<file path="src/rtl/multicycle_control.sv">
// multicycle_control
//   Moore-style sequencer for a shared-memory multi-cycle RV32 subset
//   datapath. Walks FETCH / DECODE / execute phases and drives the datapath
//   enables for the current phase. It stalls on mem_ready during memory
//   phases, traps unsupported opcodes, and counts retired instructions.
//
// Ports
//   clk, reset         rising-edge clock, synchronous active-high reset
//   opcode             instr[6:0] from the IR, looked at in DECODE only
//   mem_ready          memory finishes the current access this cycle
//   PCWrite/IRWrite    PC and IR load strobes; only high in FETCH with mem_ready
//   PCWriteCond        PC load qualified by ALU zero (branch)
//   IorD               memory address select (0 PC, 1 ALUOut)
//   MemRead/MemWrite   memory request strobes
//   MemtoReg/RegWrite  register-file write data select and write enable
//   ALUSrcA/ALUSrcB    ALU operand selects
//   ALUOp              ALU-control selector (00 add, 01 sub, 10 R, 11 I)
//   PCSource           PC source (0 ALU result, 1 ALUOut)
//   illegal            one-cycle pulse while in TRAP
//   state              current state encoding (debug)
//   retired            retired-instruction count, wraps
//
// state      | meaning
// -----------+--------------------------------------------------
// RST    0   | post-reset idle, all outputs low
// FETCH  1   | read instruction at PC, PC+4 computed in parallel
// DECODE 2   | branch target precomputed into ALUOut, opcode examined
// MEM_ADDR 3 | effective address rs1 + imm
// MEM_READ 4 | load access, held until mem_ready
// MEM_WB 5   | MDR written to register file
// MEM_WRITE 6| store access, held until mem_ready
// EXEC 7     | R-type or I-type ALU operation
// ALU_WB 8   | ALUOut written to register file
// BRANCH 9   | compare rs1/rs2, conditional PC load from ALUOut
// TRAP 10    | unsupported opcode, illegal pulse

module multicycle_control #(
  parameter int OPCODE_W = 7,
  parameter int ALUOP_W  = 2,
  parameter int EN_ITYPE = 1,
  parameter int CNT_W    = 32
) (
  input  logic                clk,
  input  logic                reset,
  input  logic [OPCODE_W-1:0] opcode,
  input  logic                mem_ready,
  output logic                PCWrite,
  output logic                PCWriteCond,
  output logic                IorD,
  output logic                MemRead,
  output logic                MemWrite,
  output logic                IRWrite,
  output logic                MemtoReg,
  output logic                RegWrite,
  output logic                ALUSrcA,
  output logic [1:0]          ALUSrcB,
  output logic [ALUOP_W-1:0]  ALUOp,
  output logic                PCSource,
  output logic                illegal,
  output logic [3:0]          state,
  output logic [CNT_W-1:0]    retired
);

  typedef enum logic [3:0] {
    S_RST       = 4'd0,
    S_FETCH     = 4'd1,
    S_DECODE    = 4'd2,
    S_MEM_ADDR  = 4'd3,
    S_MEM_READ  = 4'd4,
    S_MEM_WB    = 4'd5,
    S_MEM_WRITE = 4'd6,
    S_EXEC      = 4'd7,
    S_ALU_WB    = 4'd8,
    S_BRANCH    = 4'd9,
    S_TRAP      = 4'd10
  } state_t;

  localparam logic [OPCODE_W-1:0] OP_LOAD   = OPCODE_W'(7'b0000011);
  localparam logic [OPCODE_W-1:0] OP_STORE  = OPCODE_W'(7'b0100011);
  localparam logic [OPCODE_W-1:0] OP_RTYPE  = OPCODE_W'(7'b0110011);
  localparam logic [OPCODE_W-1:0] OP_ITYPE  = OPCODE_W'(7'b0010011);
  localparam logic [OPCODE_W-1:0] OP_BRANCH = OPCODE_W'(7'b1100011);

  localparam logic [ALUOP_W-1:0] ALU_ADD = ALUOP_W'(2'b00);
  localparam logic [ALUOP_W-1:0] ALU_SUB = ALUOP_W'(2'b01);
  localparam logic [ALUOP_W-1:0] ALU_R   = ALUOP_W'(2'b10);
  localparam logic [ALUOP_W-1:0] ALU_I   = ALUOP_W'(2'b11);

  state_t             state_q, state_d;
  logic               is_itype_q, is_itype_d;
  logic               is_store_q, is_store_d;
  logic [CNT_W-1:0]   retired_q, retired_d;

  logic               pc_write_cond_q, pc_write_cond_d;
  logic               iord_q, iord_d;
  logic               mem_read_q, mem_read_d;
  logic               mem_write_q, mem_write_d;
  logic               memto_reg_q, memto_reg_d;
  logic               reg_write_q, reg_write_d;
  logic               alu_src_a_q, alu_src_a_d;
  logic [1:0]         alu_src_b_q, alu_src_b_d;
  logic [ALUOP_W-1:0] alu_op_q, alu_op_d;
  logic               pc_source_q, pc_source_d;
  logic               illegal_q, illegal_d;

  // Next state, decode latches and retirement.
  always_comb begin
    state_d    = state_q;
    is_itype_d = is_itype_q;
    is_store_d = is_store_q;
    retired_d  = retired_q;
    case (state_q)
      S_RST:   state_d = S_FETCH;
      S_FETCH: if (mem_ready) state_d = S_DECODE;
      S_DECODE: begin
        is_itype_d = (opcode == OP_ITYPE);
        // The store/load split is remembered here so MEM_ADDR does not
        // depend on the opcode input after DECODE.
        is_store_d = (opcode == OP_STORE);
        if (opcode == OP_LOAD || opcode == OP_STORE)
          state_d = S_MEM_ADDR;
        else if (opcode == OP_RTYPE)
          state_d = S_EXEC;
        else if (opcode == OP_ITYPE && EN_ITYPE != 0)
          state_d = S_EXEC;
        else if (opcode == OP_BRANCH)
          state_d = S_BRANCH;
        else
          state_d = S_TRAP;
      end
      S_MEM_ADDR: state_d = is_store_q ? S_MEM_WRITE : S_MEM_READ;
      S_MEM_READ: if (mem_ready) state_d = S_MEM_WB;
      S_MEM_WB: begin
        state_d   = S_FETCH;
        retired_d = retired_q + CNT_W'(1);
      end
      S_MEM_WRITE: begin
        if (mem_ready) begin
          state_d   = S_FETCH;
          retired_d = retired_q + CNT_W'(1);
        end
      end
      S_EXEC: state_d = S_ALU_WB;
      S_ALU_WB, S_BRANCH: begin
        state_d   = S_FETCH;
        retired_d = retired_q + CNT_W'(1);
      end
      S_TRAP:  state_d = S_FETCH;
      default: state_d = S_RST;
    endcase
  end

  // Moore outputs are decoded from the next state so they appear registered
  // in the same cycle as the state they belong to. EXEC uses the itype flag
  // being latched on the DECODE->EXEC edge, hence is_itype_d.
  always_comb begin
    pc_write_cond_d = 1'b0;
    iord_d          = 1'b0;
    mem_read_d      = 1'b0;
    mem_write_d     = 1'b0;
    memto_reg_d     = 1'b0;
    reg_write_d     = 1'b0;
    alu_src_a_d     = 1'b0;
    alu_src_b_d     = 2'b00;
    alu_op_d        = ALU_ADD;
    pc_source_d     = 1'b0;
    illegal_d       = 1'b0;
    case (state_d)
      S_FETCH: begin
        mem_read_d  = 1'b1;
        alu_src_b_d = 2'b01;
      end
      S_DECODE: alu_src_b_d = 2'b10;
      S_MEM_ADDR: begin
        alu_src_a_d = 1'b1;
        alu_src_b_d = 2'b10;
      end
      S_MEM_READ: begin
        mem_read_d = 1'b1;
        iord_d     = 1'b1;
      end
      S_MEM_WB: begin
        reg_write_d = 1'b1;
        memto_reg_d = 1'b1;
      end
      S_MEM_WRITE: begin
        mem_write_d = 1'b1;
        iord_d      = 1'b1;
      end
      S_EXEC: begin
        alu_src_a_d = 1'b1;
        if (is_itype_d) begin
          alu_src_b_d = 2'b10;
          alu_op_d    = ALU_I;
        end else begin
          alu_src_b_d = 2'b00;
          alu_op_d    = ALU_R;
        end
      end
      S_ALU_WB: reg_write_d = 1'b1;
      S_BRANCH: begin
        alu_src_a_d     = 1'b1;
        alu_op_d        = ALU_SUB;
        pc_write_cond_d = 1'b1;
        pc_source_d     = 1'b1;
      end
      S_TRAP:  illegal_d = 1'b1;
      default: ;
    endcase
  end

  always_ff @(posedge clk) begin
    if (reset) begin
      state_q         <= S_RST;
      is_itype_q      <= 1'b0;
      is_store_q      <= 1'b0;
      retired_q       <= '0;
      pc_write_cond_q <= 1'b0;
      iord_q          <= 1'b0;
      mem_read_q      <= 1'b0;
      mem_write_q     <= 1'b0;
      memto_reg_q     <= 1'b0;
      reg_write_q     <= 1'b0;
      alu_src_a_q     <= 1'b0;
      alu_src_b_q     <= 2'b00;
      alu_op_q        <= '0;
      pc_source_q     <= 1'b0;
      illegal_q       <= 1'b0;
    end else begin
      state_q         <= state_d;
      is_itype_q      <= is_itype_d;
      is_store_q      <= is_store_d;
      retired_q       <= retired_d;
      pc_write_cond_q <= pc_write_cond_d;
      iord_q          <= iord_d;
      mem_read_q      <= mem_read_d;
      mem_write_q     <= mem_write_d;
      memto_reg_q     <= memto_reg_d;
      reg_write_q     <= reg_write_d;
      alu_src_a_q     <= alu_src_a_d;
      alu_src_b_q     <= alu_src_b_d;
      alu_op_q        <= alu_op_d;
      pc_source_q     <= pc_source_d;
      illegal_q       <= illegal_d;
    end
  end

  // IR and PC load track mem_ready directly so the instruction is captured
  // in the very cycle memory delivers it.
  assign IRWrite     = (state_q == S_FETCH) && mem_ready;
  assign PCWrite     = (state_q == S_FETCH) && mem_ready;
  assign PCWriteCond = pc_write_cond_q;
  assign IorD        = iord_q;
  assign MemRead     = mem_read_q;
  assign MemWrite    = mem_write_q;
  assign MemtoReg    = memto_reg_q;
  assign RegWrite    = reg_write_q;
  assign ALUSrcA     = alu_src_a_q;
  assign ALUSrcB     = alu_src_b_q;
  assign ALUOp       = alu_op_q;
  assign PCSource    = pc_source_q;
  assign illegal     = illegal_q;
  assign state       = state_q;
  assign retired     = retired_q;

endmodule

</file>
<file path="config.mk">
export PLATFORM = ihp-sg13g2
export DESIGN_NAME = multicycle_control
export DESIGN_NICKNAME = d
export VERILOG_FILES = /design/src/rtl/multicycle_control.sv
export SDC_FILE = /design/constraint.sdc
export NUM_CORES = 1
export LEC_CHECK = 0
export ABC_CLOCK_PERIOD_IN_PS = 1800
export BUFFER_PORTS_ARGS = -buffer_cell sg13g2_buf_2
export CORE_MARGIN = 20
export CORE_UTILIZATION = 30
export DETAILED_ROUTE_END_ITERATION = 10
export GPL_ROUTABILITY_DRIVEN = 0
export MAX_ROUTING_LAYER = Metal4
export SLEW_MARGIN = 20
export SYNTH_ARGS = -nofsm -noshare
export SYNTH_HDL_FRONTEND = slang
export SYNTH_SLANG_ARGS = --single-unit
</file>
<file path="constraint.sdc">
create_clock -name clk -period 1.8 [get_ports clk]
set_clock_uncertainty 0.1 [all_clocks]
set_input_delay 0.09 -clock clk [delete_from_list [all_inputs] [get_ports clk]]
set_output_delay 0.09 -clock clk [all_outputs]
set_load 0.02 [all_outputs]
</file>
<file path="ihp-sg13g2_excerpts/config.mk">
# Excerpt of ihp-sg13g2/config.mk
# The design's config.mk overrides what is set with ?=.
export DONT_USE_CELLS += \
sg13g2_lgcp_1 \
sg13g2_sighold \
sg13g2_slgcp_1 \
sg13g2_dfrbp_2
export MIN_ROUTING_LAYER    ?= Metal2
export MAX_ROUTING_LAYER    ?= Metal5
</file>
<file path="ihp-sg13g2_excerpts/tech.lef">
# Excerpt of ihp-sg13g2/lef/sg13g2_tech.lef
LAYER Metal1
  TYPE ROUTING ;
  DIRECTION HORIZONTAL ;
  PITCH 0.42 ;
  WIDTH 0.16 ;
END Metal1
LAYER Metal2
  TYPE ROUTING ;
  DIRECTION VERTICAL ;
  PITCH 0.48 ;
  WIDTH 0.20 ;
END Metal2
LAYER Metal3
  TYPE ROUTING ;
  DIRECTION HORIZONTAL ;
  PITCH 0.42 ;
  WIDTH 0.20 ;
END Metal3
LAYER Metal4
  TYPE ROUTING ;
  DIRECTION VERTICAL ;
  PITCH 0.48 ;
  WIDTH 0.20 ;
END Metal4
LAYER Metal5
  TYPE ROUTING ;
  DIRECTION HORIZONTAL ;
  PITCH 0.42 ;
  WIDTH 0.20 ;
END Metal5
# Excerpt of ihp-sg13g2/lef/sg13g2_stdcell.lef
SITE CoreSite
  CLASS CORE ;
  SIZE 0.48 BY 3.78 ;
END CoreSite
</file>
<file path="ihp-sg13g2_excerpts/setRC.tcl">
# Excerpt of ihp-sg13g2/setRC.tcl
# Resistance in kohm and capacitance in pF, per um of wire. Final timing uses extracted values instead.
set_layer_rc -layer Metal2 -resistance 2.53519E-03 -capacitance 1.69121E-04
set_layer_rc -layer Metal3 -resistance 1.54329E-03 -capacitance 1.82832E-04
set_layer_rc -layer Metal4 -resistance 6.31424E-04 -capacitance 1.66454E-04
set_layer_rc -layer Metal5 -resistance 6.84051E-04 -capacitance 8.57431E-05
set_wire_rc -signal -resistance 2.07259E-03 -capacitance 1.73072E-04
set_wire_rc -clock -resistance 2.48603E-03 -capacitance 1.44812E-04
</file>
<file path="ihp-sg13g2_excerpts/cells.lib">
/* Parts of the Liberty data used for synthesis and timing (excerpt, values as in the source).
   Cells: for some kinds of gate, the type with the most total area after synthesis (run 1). Some
   cells of the worst setup path after synthesis (run 1) are included. Some of that path's arcs have
   their delay table, with only the index points near the path's slews and loads. Of an arc's
   conditions, only those that set its delay on the path are kept. The other tables are samples, cut
   to their first index points. Everything else is left out. */
/* ihp-sg13g2/lib/sg13g2_stdcell_typ_1p20V_25C.lib */
library (sg13g2_stdcell_typ_1p20V_25C) {
  delay_model : table_lookup;
  capacitive_load_unit (1,pf);
  leakage_power_unit : "1pW";
  time_unit : "1ns";
  voltage_unit : "1V";
  nom_temperature : 25;
  nom_voltage : 1.2;
  operating_conditions (sg13g2_stdcell_typ_1p20V_25C) {
    process : 1;
    temperature : 25;
    voltage : 1.2;
  }
  power_lut_template (POWER_7x7ds1) {
    variable_1 : input_transition_time;
    variable_2 : total_output_net_capacitance;
  }
  lu_table_template (TIMING_DELAY_7x7ds1) {
    variable_1 : input_net_transition;
    variable_2 : total_output_net_capacitance;
  }
  power_lut_template (passive_POWER_7x1ds1) {
    variable_1 : input_transition_time;
  }
  cell (sg13g2_buf_4) {
    area : 14.5152;
    pin (X) {
      direction : "output";
      function : "A";
      timing () {
        related_pin : "A";
        timing_sense : positive_unate;
        timing_type : combinational;
        cell_fall (TIMING_DELAY_7x7ds1) {
          index_1 ("0.0186, 0.0966");
          index_2 ("0.001, 0.0936");
          values ( \
            "0.0624446, 0.126646", \
            "0.0998451, 0.165055" \
          );
        }
      }
    }
    pin (A) {
      direction : "input";
      capacitance : 0.00370215;
      rise_capacitance : 0.0038592;
      fall_capacitance : 0.00354511;
    }
  }
  cell (sg13g2_dfrbpq_1) {
    area : 48.9888;
    cell_leakage_power : 510.516;
    pin (Q) {
      direction : "output";
      function : "IQ";
      timing () {
        related_pin : "CLK";
        timing_sense : non_unate;
        timing_type : rising_edge;
        cell_fall (TIMING_DELAY_7x7ds1) {
          index_1 ("0.0186, 0.0966, 0.174");
          index_2 ("0.0234, 0.039, 0.0648");
          values ( \
            "0.209118, 0.243731, 0.300859", \
            "0.246853, 0.281603, 0.338701", \
            "0.272107, 0.306819, 0.363899" \
          );
        }
      }
    }
    pin (CLK) {
      direction : "input";
      capacitance : 0.00276968;
      rise_capacitance : 0.00296935;
      fall_capacitance : 0.00253673;
      internal_power () {
        rise_power (passive_POWER_7x1ds1) {
          index_1 ("0.0186, 0.0966, 0.174");
          values ( \
            "0.0110468, 0.0106605, 0.0106869" \
          );
        }
      }
    }
    pin (D) {
      direction : "input";
      capacitance : 0.00141962;
      rise_capacitance : 0.00140953;
      fall_capacitance : 0.00142972;
    }
    pin (RESET_B) {
      direction : "input";
      capacitance : 0.00508666;
      rise_capacitance : 0.00509659;
      fall_capacitance : 0.00507838;
    }
    ff (IQ,IQN) {
      clear : "RESET_B'";
      clocked_on : "CLK";
      next_state : "D";
    }
  }
  cell (sg13g2_nand3_1) {
    area : 9.072;
    pin (Y) {
      direction : "output";
      function : "!(A*B*C)";
      timing () {
        related_pin : "A";
        timing_sense : negative_unate;
        timing_type : combinational;
        cell_fall (TIMING_DELAY_7x7ds1) {
          index_1 ("0.0186, 0.0966");
          index_2 ("0.001, 0.0234");
          values ( \
            "0.0439296, 0.180243", \
            "0.0694206, 0.217081" \
          );
        }
      }
    }
    pin (A) {
      direction : "input";
      capacitance : 0.00287977;
      rise_capacitance : 0.00291574;
      fall_capacitance : 0.0028438;
    }
    pin (B) {
      direction : "input";
      capacitance : 0.00300949;
      rise_capacitance : 0.00311491;
      fall_capacitance : 0.00290407;
    }
    pin (C) {
      direction : "input";
      capacitance : 0.00297917;
      rise_capacitance : 0.00310025;
      fall_capacitance : 0.00285809;
    }
  }
  cell (sg13g2_nor2_1) {
    area : 7.2576;
    cell_leakage_power : 82.9235;
    pin (Y) {
      direction : "output";
      function : "!(A+B)";
    }
    pin (A) {
      direction : "input";
      capacitance : 0.00304068;
      rise_capacitance : 0.00301218;
      fall_capacitance : 0.00306918;
    }
    pin (B) {
      direction : "input";
      capacitance : 0.00291906;
      rise_capacitance : 0.00299277;
      fall_capacitance : 0.00284534;
    }
  }
  cell (sg13g2_o21ai_1) {
    area : 9.072;
    pin (Y) {
      direction : "output";
      function : "!((A1+A2)*B1)";
      timing () {
        related_pin : "B1";
        timing_sense : negative_unate;
        timing_type : combinational;
        when : "(!A1 * A2)";
        cell_fall (TIMING_DELAY_7x7ds1) {
          index_1 ("0.0186, 0.0966");
          index_2 ("0.001, 0.0234");
          values ( \
            "0.0305325, 0.125421", \
            "0.0513187, 0.164905" \
          );
        }
      }
    }
    pin (A1) {
      direction : "input";
      capacitance : 0.00337155;
      rise_capacitance : 0.00346418;
      fall_capacitance : 0.00327892;
    }
    pin (A2) {
      direction : "input";
      capacitance : 0.0033406;
      rise_capacitance : 0.00352754;
      fall_capacitance : 0.00315366;
    }
    pin (B1) {
      direction : "input";
      capacitance : 0.00320963;
      rise_capacitance : 0.00329962;
      fall_capacitance : 0.00311964;
    }
  }
  cell (sg13g2_xor2_1) {
    area : 14.5152;
    cell_leakage_power : 184.817;
    pin (X) {
      direction : "output";
      function : "(A^B)";
      internal_power () {
        related_pin : "B";
        rise_power (POWER_7x7ds1) {
          index_1 ("0.0186, 0.0966, 0.174");
          index_2 ("0.001, 0.0234");
          values ( \
            "0.00742155, 0.00698425", \
            "0.00669373, 0.00663575", \
            "0.00653117, 0.00655329" \
          );
        }
      }
    }
    pin (A) {
      direction : "input";
      capacitance : 0.00574527;
      rise_capacitance : 0.00581365;
      fall_capacitance : 0.00567688;
    }
    pin (B) {
      direction : "input";
      capacitance : 0.00513561;
      rise_capacitance : 0.00521677;
      fall_capacitance : 0.00505445;
    }
  }
}
</file>
* Cells and area after synthesis (run 1), for the excerpt's cell types *
cells by type
  cell                           count  area (µm²)
  dfrbpq_1                       49     2,400.5
  xor2_1                         23     333.8
  nor2_1                         38     275.8
  nand3_1                        16     145.2
  o21ai_1                        11     99.8
  buf_4                          2      29.0
  types not in the excerpt (23)  120    1,177.4
  total                          259    4,461.5

* Slew, load and delay along the worst setup path after synthesis (run 1) *
No wires, ideal clock.

start of the path
  path kind = flip-flop to flip-flop
  clock arrival at the launching flip-flop = 0.0000 ns

arc by arc
  cell      timing arc  edges       input slew (ns)  load (pF)  arc delay (ns)  arrival at the output (ns)
  dfrbpq_1  CLK->Q      rise->fall  0.0000           0.0286     0.2117          0.2117
  buf_4     A->X        fall->fall  0.0942           0.0294     0.1187          0.3304
  o21ai_1   A1->Y       fall->rise  0.0392           0.0033     0.0906          0.4210
  o21ai_1   B1->Y       rise->fall  0.0798           0.0137     0.1091          0.5301
  nor4_2    C->Y        fall->rise  0.1069           0.0050     0.1414          0.6714
  buf_2     A->X        rise->rise  0.1109           0.0307     0.1444          0.8158
  nand3_1   A->Y        rise->fall  0.0747           0.0105     0.1236          0.9394
  or3_1     C->X        fall->fall  0.1367           0.0030     0.1601          1.0995
  a21oi_1   A2->Y       fall->rise  0.0360           0.0014     0.0637          1.1632

at the end point
  arrival time = 1.1632 ns
  data required time = 1.5737 ns
  setup slack = 0.4105 ns

==> results by group, run 1 <==
Run status
  • Status: finished, final reports clean

Floorplanning
  • Core Region: 14230 um^2
  • Total die area: 26230 um^2
  • Overall die height: 162.0 um
  • Horizontal die dimension: 162.0 um
  • Effective utilization at floorplan: 31.35%
  • Number of tap cells added at floorplan: 0
  • I/O pins: 61
  • Total number of placement rows: 31

CTS
  • TritonCTS clock tree: done
  • Clock Pin Slew Worst Setup and Hold Paths: 0.05 ns
  • CTS sink count: 49
  • Max H-tree Level: 3
  • Root buffer selected by CTS: buf_4
  • Clock network latency to the later pin of the worst-skew pair: 0.24 ns
  • Largest buffer count on any clock path: 2
  • Cts bufs inserted: 9
  • Number of buffers inserted to repair setup after CTS: 0

Routing
  • Iteration-0 DRC count of the detailed router: 104
  • Amount of wire on Metal4 after detailed routing: 92 um
  • Vias: 2000
  • # DRC: 0
  • Wire per inst: 22.29 um
  • Post-DRT Antenna Nets: 0
  • DR pass1 iterations: 4
  • Vias/cell: 5.208
  • Wire length on Metal2: 4711 um
  • Total wire length: 8560 um
  • Metal3 Routed Length: 3756 um

Pwr
  • Worst IR drop on VDD: 4963 uV
  • Leakage power: 557.6 nW
  • Pwr/cell area: 376.6 nW/um^2

Worst setup path
  • Arrival time at the worst endpoint: 1.66 ns
  • Worst setup path class: input port to register
  • CP max stage cell: dlygate4sd3_1
  • Register-to-Register Path Depth: 7
  • Element type at the critical path start: input port
  • Max FO, Critical Path: 7
  • Critical path origin: mem_ready
  • Maximum cell stage delay along the critical path: 0.34 ns
  • R2r setup slk: 0.18 ns
  • Cell-by-cell trace of the critical path: dlygate4sd3_1 > buf_2 > nand3b_1 > and3_2 > nor4_2 > buf_1 > nand4_1 > xor2_1 > nor2_1
  • Crit. End Element: register
  • Worst R2R End: retired[22]
  • Worst reg2reg path startpoint: retired[6]
  • Capture point of the worst path: retired[22]
  • Worst path required time: 1.81 ns

STA
  • Fin crit period: 1.645 ns
  • Unrepaired setup endpoints after global routing: no
  • Worst-margin pin slew: 0.4489 ns
  • Worst slew margin: 82.10%
  • Maximum operating frequency: 608.1 MHz
  • Total count of hold-check failures in the final report: 0
  • Number of endpoints failing setup at the final stage: 0
  • Pins over their fanout limit: 0
  • Final worst-path setup slack: 0.1555 ns
  • Count of final max-slew check failures: 0
  • Share of the clock period used by the worst path after layout: 91.36%
  • Final sum of negative setup slack: 0 ns

GRT
  • Global route hottest layer: Metal2
  • Initial antenna violation count: 0
  • Number of global-route vias before repair: 2110
  • GR Util All Layers: 6.338%
  • Fraction of Metal3 tracks used by global routing: 7.101%
  • Routing usage on Metal4: 0.03481%
  • Global-route Metal2 utilization: 11.64%
  • First-pass GRT wire length: 13450 um
  • Global route total overflow: 0
  • Largest net degree at the start of global routing: 9

Synthesis
  • Post-synthesis sequential element count: 49
  • Gate count of the mapped netlist: 259
  • Average cell area after synthesis: 17.23 um^2
  • Summed instance area of the synthesized netlist: 4462 um^2
  • Yosys warnings: 1
  • Sequential element share of the synthesized area: 53.80%
  • Netlist cell types: 29

Place
  • Count of input and output buffers: 60
  • Placement Setup Slack: 0.1960 ns
  • HPWL after DPL: 6906 um

Job
  • Max Cap Viol: 0

Layout
  • NumNets Final: 389
  • Fraction of final layout cells sized beyond drive strength 1: 18.75%
  • Area growth from synthesis to final layout: 24.32%
  • Sequential Area: 2400 um^2
  • Layout Utilization: 38.98%
  • Fillers: 928
  • Area occupied by multi-input gates: 1856 um^2
  • Diode insertion count for antenna repair: 0

Hold path
  • Min-delay worst type: input port to register
==> per-layer routing <==
| layer | up-vias | share of wire [%] |
|---|---|---|
| Metal1 | 1112 | - |
| Metal2 | 866 | 55 |
| Metal3 | 22 | 44 |
| Metal4 | 0 | 1.1 |
| Metal5 | - | 0 |
==> critical path: cells and delay by family <==
| kind | cells | cell delay [ns] |
|---|---|---|
| buffers and inverters | 3 | 0.67 |
| XOR/XNOR | 1 | 0.12 |
| AND/OR/NAND/NOR | 5 | 0.76 |
==> flip-flops by register name, summed over array words and instances, names as in the netlist <==
register and count:
ALUSrcA 1, PCSource 1, ALUOp 2, is_store_q 1, ALUSrcB 2, illegal 1, MemtoReg 1, MemWrite 1
IorD 1, RegWrite 1, state 4, retired 32, MemRead 1
==> cells in the final DEF (no fill, tap or decap), drive strengths merged, types with 2 or more instances in the layout <==
master / instances
a21oi: 5
a22oi: 4
and2: 8
and3: 4
and4: 6
buf: 82
dfrbpq: 49
dlygate4sd3: 4
inv: 18
mux2: 2
nand2: 13
nand2b: 5
nand3: 16
nand3b: 3
nand4: 11
nor2: 38
nor2b: 7
nor3: 11
nor4: 4
o21ai: 11
or3: 2
or4: 2
tiehi: 49
xnor2: 6
xor2: 23
==> kinds of logic after synthesis <==
group                  Yosys count  synth area share, %
buffers and inverters           27                4.433
AO/OA/AOI/OAI                   20                4.226
multiplexers                     2               0.8134
XOR/XNOR                        29                9.435
flip-flops                      49                53.80
other                            1               0.1627
AND/OR/NAND/NOR                131                27.13
==> synthesized netlist by cell type (all sizes together) <==
library cell | count | share of area (%)
or3 | 2 | 0.57
nor3 | 11 | 2.2
xnor2 | 6 | 2.0
and2 | 8 | 1.6
inv | 11 | 1.3
dfrbpq | 49 | 54
nand2b | 5 | 1.0
buf | 16 | 3.1
nand4 | 11 | 2.7
mux2 | 2 | 0.81
nand3 | 16 | 3.3
or4 | 2 | 0.65
and3 | 4 | 1.1
nor4 | 4 | 1.2
nand3b | 3 | 0.85
xor2 | 23 | 7.5
and4 | 6 | 2.0
nor2 | 38 | 6.2
nor2b | 7 | 1.4
or2 | 1 | 0.20
a22oi | 4 | 0.97
nand2 | 13 | 2.1
o21ai | 11 | 2.2
tiehi | 1 | 0.16
a21oi | 5 | 1.0
==> how the worst min path moves through the flow <==
stage,end,slack (ns),cells after the start,from
2_1_floorplan,ALUSrcB[1],0.07,1,opcode[5]
3_3_place_gp,ALUSrcB[1],0.16,2,opcode[5]
3_5_place_dp,ALUOp[0],0.16,2,opcode[5]
4_1_cts,is_store_q,0.0002,4,opcode[4]
5_1_grt,is_store_q,0.02,4,opcode[3]
6_report,is_store_q,0.01,4,opcode[4]
==> repair_timing <==
action                                 in CTS  in global routing
resized for setup                           0                  0
hold buffers                                4                  0
endpoints found under the hold margin       6                  0
==> cell type report <==
cell class / count / area share (%)
Tie cell: 49 / 6.412
Sequential cell: 49 / 43.28
Multi-Input combinational cell: 182 / 33.46
Inverter: 11 / 1.079
Timing Repair Buffer: 77 / 12.72
Clock inverter: 7 / 0.6869
Clock buffer: 9 / 2.355
==> power breakdown <==
part / switching [mW] / internal, mW
Sequential: 0.00790 / 1.49
Combinational: 0.0874 / 0.0559
Clock: 0.249 / 0.196
Total: 0.344 / 1.74
==> stage by stage <==
step	power [mW]	hold WS (ns)	instance area [um^2]	instances
after floorplan	1.617	0.07131	4810	307
after global placement	1.659	0.1583	5313	364
after detailed placement	1.660	0.1580	5313	364
after CTS	2.114	0.0001972	5547	384
after global routing	2.167	0.01538	5547	384
final	2.089	0.01250	5547	384
Note: power is estimated with default switching activity, not from simulation.
==> inputs of run 2 (changes only) <==
--- a/config.mk
+++ b/config.mk
@@ -5,8 +5,8 @@
 export SDC_FILE = /design/constraint.sdc
 export NUM_CORES = 1
 export LEC_CHECK = 0
-export ABC_CLOCK_PERIOD_IN_PS = 1800
 export BUFFER_PORTS_ARGS = -buffer_cell sg13g2_buf_2
+export CORE_ASPECT_RATIO = 2
 export CORE_MARGIN = 20
 export CORE_UTILIZATION = 30
 export DETAILED_ROUTE_END_ITERATION = 10
==> run 2 against run 1 <==
Effect of this change: worst hold slack improved by 0.047 ns; critical endpoint is now retired[25]; flip-flop and latch count is the same; fmax up 6.0%; combinational power barely moved; non-clock buffer count is 1 lower; first-iteration DRC count rose by 9.6%; largest cell class unchanged; critical path depth down 2; setup slack better by 0.093 ns.
==> results by group, run 2 (synthesis results as in run 1) <==
Hold path
  • Number of cells on the worst hold path: 4 (unchanged)
  • Hold wc startpoint: opcode[6]
  • Min-delay worst type: input port to register
  • Min-Delay Endpoint: is_store_q

Floorplanning
  • Effective utilization at floorplan: 31.22% (-0.13 points)
  • Horizontal die dimension: 126.2 um (-22%)
  • Core Region: 14290 um^2 (+0.42%)
  • Total die area: 26820 um^2 (+2.3%)
  • Total number of placement rows: 44 (+42%)
  • Overall die height: 212.5 um (+31%)
  • Number of tap cells added at floorplan: 0 (unchanged)
  • I/O pins: 61 (unchanged)

Worst setup path
  • Worst R2R End: retired[25]
  • Worst reg2reg path startpoint: retired[5]
  • Arrival time at the worst endpoint: 1.50 ns (-0.16 ns)
  • Crit. End Element: register
  • Critical path origin: retired[5]
  • Cell-by-cell trace of the critical path: and4_1 > nand2_1 > nor4_2 > buf_2 > nand4_1 > xor2_1 > nor2_1
  • Cell class contributing the biggest share of worst-path delay: simple AND/OR/NAND/NOR gates
  • Worst setup path class: register to register
  • Worst path required time: 1.75 ns (-0.06 ns)
  • CP max stage cell: nor4_2
  • Register-to-Register Path Depth: 7 (unchanged)
  • Maximum cell stage delay along the critical path: 0.28 ns (-0.06 ns)
  • Number of buffer and inverter stages on the critical path: 1 (-2)
  • Element type at the critical path start: register
  • R2r setup slk: 0.25 ns (+0.07 ns)
  • Max FO, Critical Path: 8 (+1)

Routing
  • Vias: 2006 (+0.30%)
  • Wire per inst: 23.17 um (+3.9%)
  • Total wire length: 8873 um (+3.7%)
  • Iteration-0 DRC count of the detailed router: 114 (+9.6%)
  • DR pass1 iterations: 4 (unchanged)
  • Post-DRT Antenna Nets: 0 (unchanged)
  • # DRC: 0 (unchanged)
  • Vias/cell: 5.238 (+0.56%)

Layout
  • Most frequent cells in the layout: buf_2 (62), dfrbpq_1 (49), tiehi (49)
  • Fillers: 928 (unchanged)
  • Flip-flop count of the largest register, all copies and words added: 32 (unchanged)
  • Fraction of final layout cells sized beyond drive strength 1: 19.06% (+0.31 points)
  • Most frequent standard cell in the layout excluding fill and tap cells: buf_2
  • Area occupied by multi-input gates: 1856 um^2 (unchanged)
  • Diode insertion count for antenna repair: 0 (unchanged)
  • NumNets Final: 388 (-0.26%)
  • Layout Utilization: 39.22% (+0.24 points)
  • Sequential Area: 2400 um^2 (unchanged)
  • Area growth from synthesis to final layout: 25.62%

CTS
  • Clock network latency to the later pin of the worst-skew pair: 0.18 ns (-0.06 ns)
  • Clock Pin Slew Worst Setup and Hold Paths: 0.03 ns (-0.02 ns)
  • Number of buffers inserted to repair setup after CTS: 0 (unchanged)
  • Root buffer selected by CTS: buf_8
  • Cts bufs inserted: 9 (unchanged)
  • Hold buffer count at cts: 2 (-2)
  • Max H-tree Level: 3 (unchanged)
  • TritonCTS clock tree: done
  • Largest buffer count on any clock path: 2 (unchanged)
  • Number of resized instances in the post-cts repair step: 0 (unchanged)
  • CTS sink count: 49 (unchanged)

GRT
  • Largest net degree at the start of global routing: 9 (unchanged)
  • Number of global-route vias before repair: 1972 (-6.5%)
  • Initial antenna violation count: 0 (unchanged)
  • Global route total overflow: 0 (unchanged)
  • Routing usage on Metal4: 0% (-0.035 points)
  • GR Util All Layers: 6.568% (+0.23 points)
  • First-pass GRT wire length: 13310 um (-1.0%)
  • Fraction of Metal3 tracks used by global routing: 6.761% (-0.34 points)
  • Global route hottest layer: Metal2
  • Global-route Metal2 utilization: 12.88% (+1.2 points)

STA
  • Maximum operating frequency: 644.6 MHz (+6.0%)
  • Worst-margin pin slew: 0.4208 ns (-0.02810 ns)
  • Final sum of negative setup slack: 0 ns (unchanged)
  • Fin crit period: 1.551 ns (-0.09310 ns)
  • Total count of hold-check failures in the final report: 0 (unchanged)
  • Share of the clock period used by the worst path after layout: 86.19% (-5.2 points)
  • Count of final max-slew check failures: 0 (unchanged)
  • Worst slew margin: 83.22% (+1.1 points)
  • Number of endpoints failing setup at the final stage: 0 (unchanged)
  • Unrepaired setup endpoints after global routing: no
  • Pins over their fanout limit: 0 (unchanged)

Place
  • Count of input and output buffers: 60 (unchanged)
  • HPWL after DPL: 7097 um (+2.8%)

Run status
  • Status: finished, final reports clean

Pwr
  • Worst IR drop on VDD: 3098 uV (-38%)
  • Leakage power: 560.1 nW (+0.46%)
  • Pwr/cell area: 412.3 nW/um^2 (+9.5%)

Job
  • Max Cap Viol: 0 (unchanged)
[run 2: cell count changes in the layout (fill, tap and decap cells not counted)]
cell / before / now
buf_2: 61 / 62
buf_4: 9 / 0
dlygate4sd3_1: 4 / 2
buf_8: 0 / 9
[run 2: how the worst max path moves through the flow]
stage	to	slack (ns)	cells after the start
6_report	retired[25]	0.25	7
5_1_grt	retired[25]	0.1	7
3_5_place_dp	retired[25]	0.24	7
4_1_cts	retired[25]	0.23	7
2_1_floorplan	retired[31]	0.41	8
3_3_place_gp	retired[25]	0.29	7
[run 2: cell type report]
type	count	area share (%)
clock inverter	7	0.6798
multi-input combinational	182	33.12
tie	49	6.345
clock buffer	9	3.788
inverter	11	1.068
sequential	49	42.83
timing repair buffer	76	12.17
[run 2: stage by stage]
step                hold WS, ns  worst slack (ns)  power, mW  cells  cell area, um^2
floorplan               0.07131            0.4105      1.617    307             4810
global placement         0.1391            0.2920      1.661    365             5322
detailed placement       0.1389            0.2360      1.662    365             5322
CTS                     0.04530            0.2256      2.330    383             5605
global route            0.04998           0.09583      2.387    383             5605
finish                  0.05966            0.2486      2.311    383             5605
[run 2: where the power goes]
part	switching, mW	internal [mW]	total (mW)
Clock	0.278	0.379	0.658
Sequential	0.00813	1.50	1.51
Combinational	0.0908	0.0543	0.145
[run 2: routing by layer]
metal	routed length, um	part of all wire [%]
Metal2	5107	58
Metal3	3677	41
Metal4	89	1.0
Metal5	0	0
[run 2: worst register-to-register path: cells and delay by family, from the launching register on]
kind | cells | stage delay (ns)
and+or+nand+nor | 5 | 0.78
xor gates and xnor gates | 1 | 0.12
DFF | 1 | 0.22
buffers and inverters | 1 | 0.21
==> inputs of run 3 (changes only) <==
--- a/config.mk
+++ b/config.mk
@@ -8,7 +8,7 @@
 export BUFFER_PORTS_ARGS = -buffer_cell sg13g2_buf_2
 export CORE_ASPECT_RATIO = 2
 export CORE_MARGIN = 20
-export CORE_UTILIZATION = 30
+export CORE_UTILIZATION = 35
 export DETAILED_ROUTE_END_ITERATION = 10
 export GPL_ROUTABILITY_DRIVEN = 0
 export MAX_ROUTING_LAYER = Metal4
==> run 3 against run 2 <==
Effect of this change: count of clock-buffer cells in the layout unchanged; combinational power hardly changed; largest power group unchanged; via count is 0.35% lower; critical path type unchanged; global-route usage grew 0.65 points; sequential power barely moved; register-to-register slack better by 0.02 ns; critical path depth did not move; non-clock buffer count is 1 higher; fmax rose by 1.4%; worst hold slack gained 0.0073 ns; clock power hardly changed.
==> results by group, run 3 (synthesis results as in run 1) <==
Layout
  • Diode insertion count for antenna repair: 0 (unchanged)
  • NumNets Final: 389 (+0.26%)
  • Most frequent cells in the layout: buf_2 (60), dfrbpq_1 (49), tiehi (49)
  • Flip-flop count of the largest register, all copies and words added: 32 (unchanged)
  • Area growth from synthesis to final layout: 25.70% (about the same)
  • Fraction of final layout cells sized beyond drive strength 1: 18.49% (-0.57 points)
  • Most frequent standard cell in the layout excluding fill and tap cells: buf_2

Worst setup path
  • Max FO, Critical Path: 7 (-1)
  • Arrival time at the worst endpoint: 1.48 ns (-0.02 ns)
  • CP max stage cell: nor4_2
  • Crit. End Element: register
  • Element type at the critical path start: register
  • Worst path required time: 1.76 ns (about the same)
  • Cell-by-cell trace of the critical path: and4_1 > nand2_1 > nor4_2 > buf_1 > nand4_1 > xor2_1 > nor2_1
  • CP Depth: 7 (unchanged)
  • Worst setup path class: register to register
  • Cell class contributing the biggest share of worst-path delay: simple AND/OR/NAND/NOR gates
  • Maximum cell stage delay along the critical path: 0.27 ns (about the same)
  • Number of buffer and inverter stages on the critical path: 1 (unchanged)
  • Register-to-Register Path Depth: 7 (unchanged)

Pwr
  • Total design power: 2.312 mW (about the same)
  • Worst IR drop on VDD: 5174 uV (+67%)
  • Pwr/cell area: 412.2 nW/um^2 (about the same)
  • Leakage power: 435.1 nW (-22%)

CTS
  • Number of buffers inserted to repair setup after CTS: 0 (unchanged)
  • Cts bufs inserted: 9 (unchanged)
  • Max H-tree Level: 3 (unchanged)
  • Root buffer selected by CTS: buf_8
  • Clock Pin Slew Worst Setup and Hold Paths: 0.03 ns (about the same)
  • TritonCTS clock tree: done
  • Clock network latency to the later pin of the worst-skew pair: 0.18 ns (about the same)
  • Largest buffer count on any clock path: 2 (unchanged)
  • CTS sink count: 49 (unchanged)

Floorplanning
  • Effective utilization at floorplan: 36.35% (+5.1 points)
  • Total number of placement rows: 41 (-6.8%)
  • Number of tap cells added at floorplan: 0 (unchanged)
  • Core Region: 12270 um^2 (-14%)
  • Total die area: 23930 um^2 (-11%)
  • I/O pins: 61 (unchanged)
  • Overall die height: 199.7 um (-6.0%)
  • Horizontal die dimension: 119.8 um (-5.1%)

GRT
  • Routing usage on Metal4: 0.5996% (+0.60 points)
  • GR Util All Layers: 7.216% (+0.65 points)
  • Number of global-route vias before repair: 2002 (+1.5%)
  • First-pass GRT wire length: 13130 um (-1.4%)
  • Global route total overflow: 0 (unchanged)
  • Largest net degree at the start of global routing: 9 (unchanged)
  • Fraction of Metal3 tracks used by global routing: 6.897% (+0.14 points)
  • Global route hottest layer: Metal2
  • Global-route Metal2 utilization: 14.25% (+1.4 points)
  • Initial antenna violation count: 0 (unchanged)

Routing
  • Metal3 Routed Length: 3251 um (-12%)
  • Iteration-0 DRC count of the detailed router: 54 (-53%)
  • DR pass1 iterations: 4 (unchanged)
  • Vias/cell: 5.206 (-0.61%)
  • Total wire length: 8558 um (-3.6%)
  • Wire per inst: 22.29 um (-3.8%)
  • # DRC: 0 (unchanged)
  • Vias: 1999 (-0.35%)
  • Wire length on Metal2: 5085 um (-0.43%)
  • Post-DRT Antenna Nets: 0 (unchanged)
  • Amount of wire on Metal4 after detailed routing: 222 um (+150%)

STA
  • Unrepaired setup endpoints after global routing: no
  • Count of final max-slew check failures: 0 (unchanged)
  • Worst slew margin: 84.06% (+0.84 points)
  • Fin crit period: 1.529 ns (-0.02199 ns)
  • Worst-margin pin slew: 0.3996 ns (-0.02116 ns)
  • Maximum operating frequency: 653.8 MHz (+1.4%)
  • Share of the clock period used by the worst path after layout: 84.97% (-1.2 points)
  • Pins over their fanout limit: 0 (unchanged)
  • Total count of hold-check failures in the final report: 0 (unchanged)
  • Number of endpoints failing setup at the final stage: 0 (unchanged)
  • Final sum of negative setup slack: 0 ns (unchanged)

Run status
  • Status: finished, final reports clean

Place
  • Count of input and output buffers: 60 (unchanged)
  • HPWL after DPL: 6874 um (-3.1%)

Job
  • Max Cap Viol: 0 (unchanged)

Hold path
  • Number of cells on the worst hold path: 4 (unchanged)
  • Min-delay worst type: input port to register
run 3: worst paths after layout:
check	from	to	slack, ns
worst max-delay path	retired[6]	retired[22]	0.27
worst min-delay path	opcode[6]	is_store_q	0.07
worst max register to register	retired[6]	retired[22]	0.27
worst min register to register	is_store_q	MemWrite	0.21
run 3: area by class of cell:
class / count / area, um^2
Clock buffer: 9 / 212.3
Clock inverter: 7 / 38.10
Fill cell: 762 / 6666
Inverter: 11 / 59.88
Multi-Input combinational cell: 182 / 1856
Sequential cell: 49 / 2400
Tie cell: 49 / 355.6
Timing Repair Buffer: 77 / 685.8
run 3: routing by layer:
layer / vias up / part of all wire (%)
Metal4: 0 / 2.6
Metal1: 1108 / -
Metal3: 30 / 38
Metal5: - / 0
Metal2: 861 / 59
run 3: metrics by stage:
step	cells	setup slack [ns]	hold slack, ns	util (%)	cell area (um^2)
after floorplan	307	0.4105	0.07131	-	4810
after global placement	366	0.3060	0.1512	43.39	5325
after detailed placement	366	0.2644	0.1538	43.39	5325
after CTS	384	0.2568	0.06075	45.69	5608
after global routing	384	0.1359	0.07435	45.69	5608
final	384	0.2705	0.06697	45.69	5608
run 3: worst register-to-register path, delay by kind of cell (launching register included):
family / cells / stage delay, ns
and+or+nand+nor: 5 / 0.79
DFF: 1 / 0.21
buffers and inverters: 1 / 0.19
xor gates and xnor gates: 1 / 0.13
run 3: where the power goes:
group | switching, mW | internal (mW)
registers | 0.00781 | 1.50
logic | 0.0895 | 0.0537
clock network | 0.281 | 0.380
run 3: what timing repair did:
item | in CTS | in global routing
resized for setup | 0 | 0
hold endpoints to repair | 5 | 0
hold buffers | 2 | 0
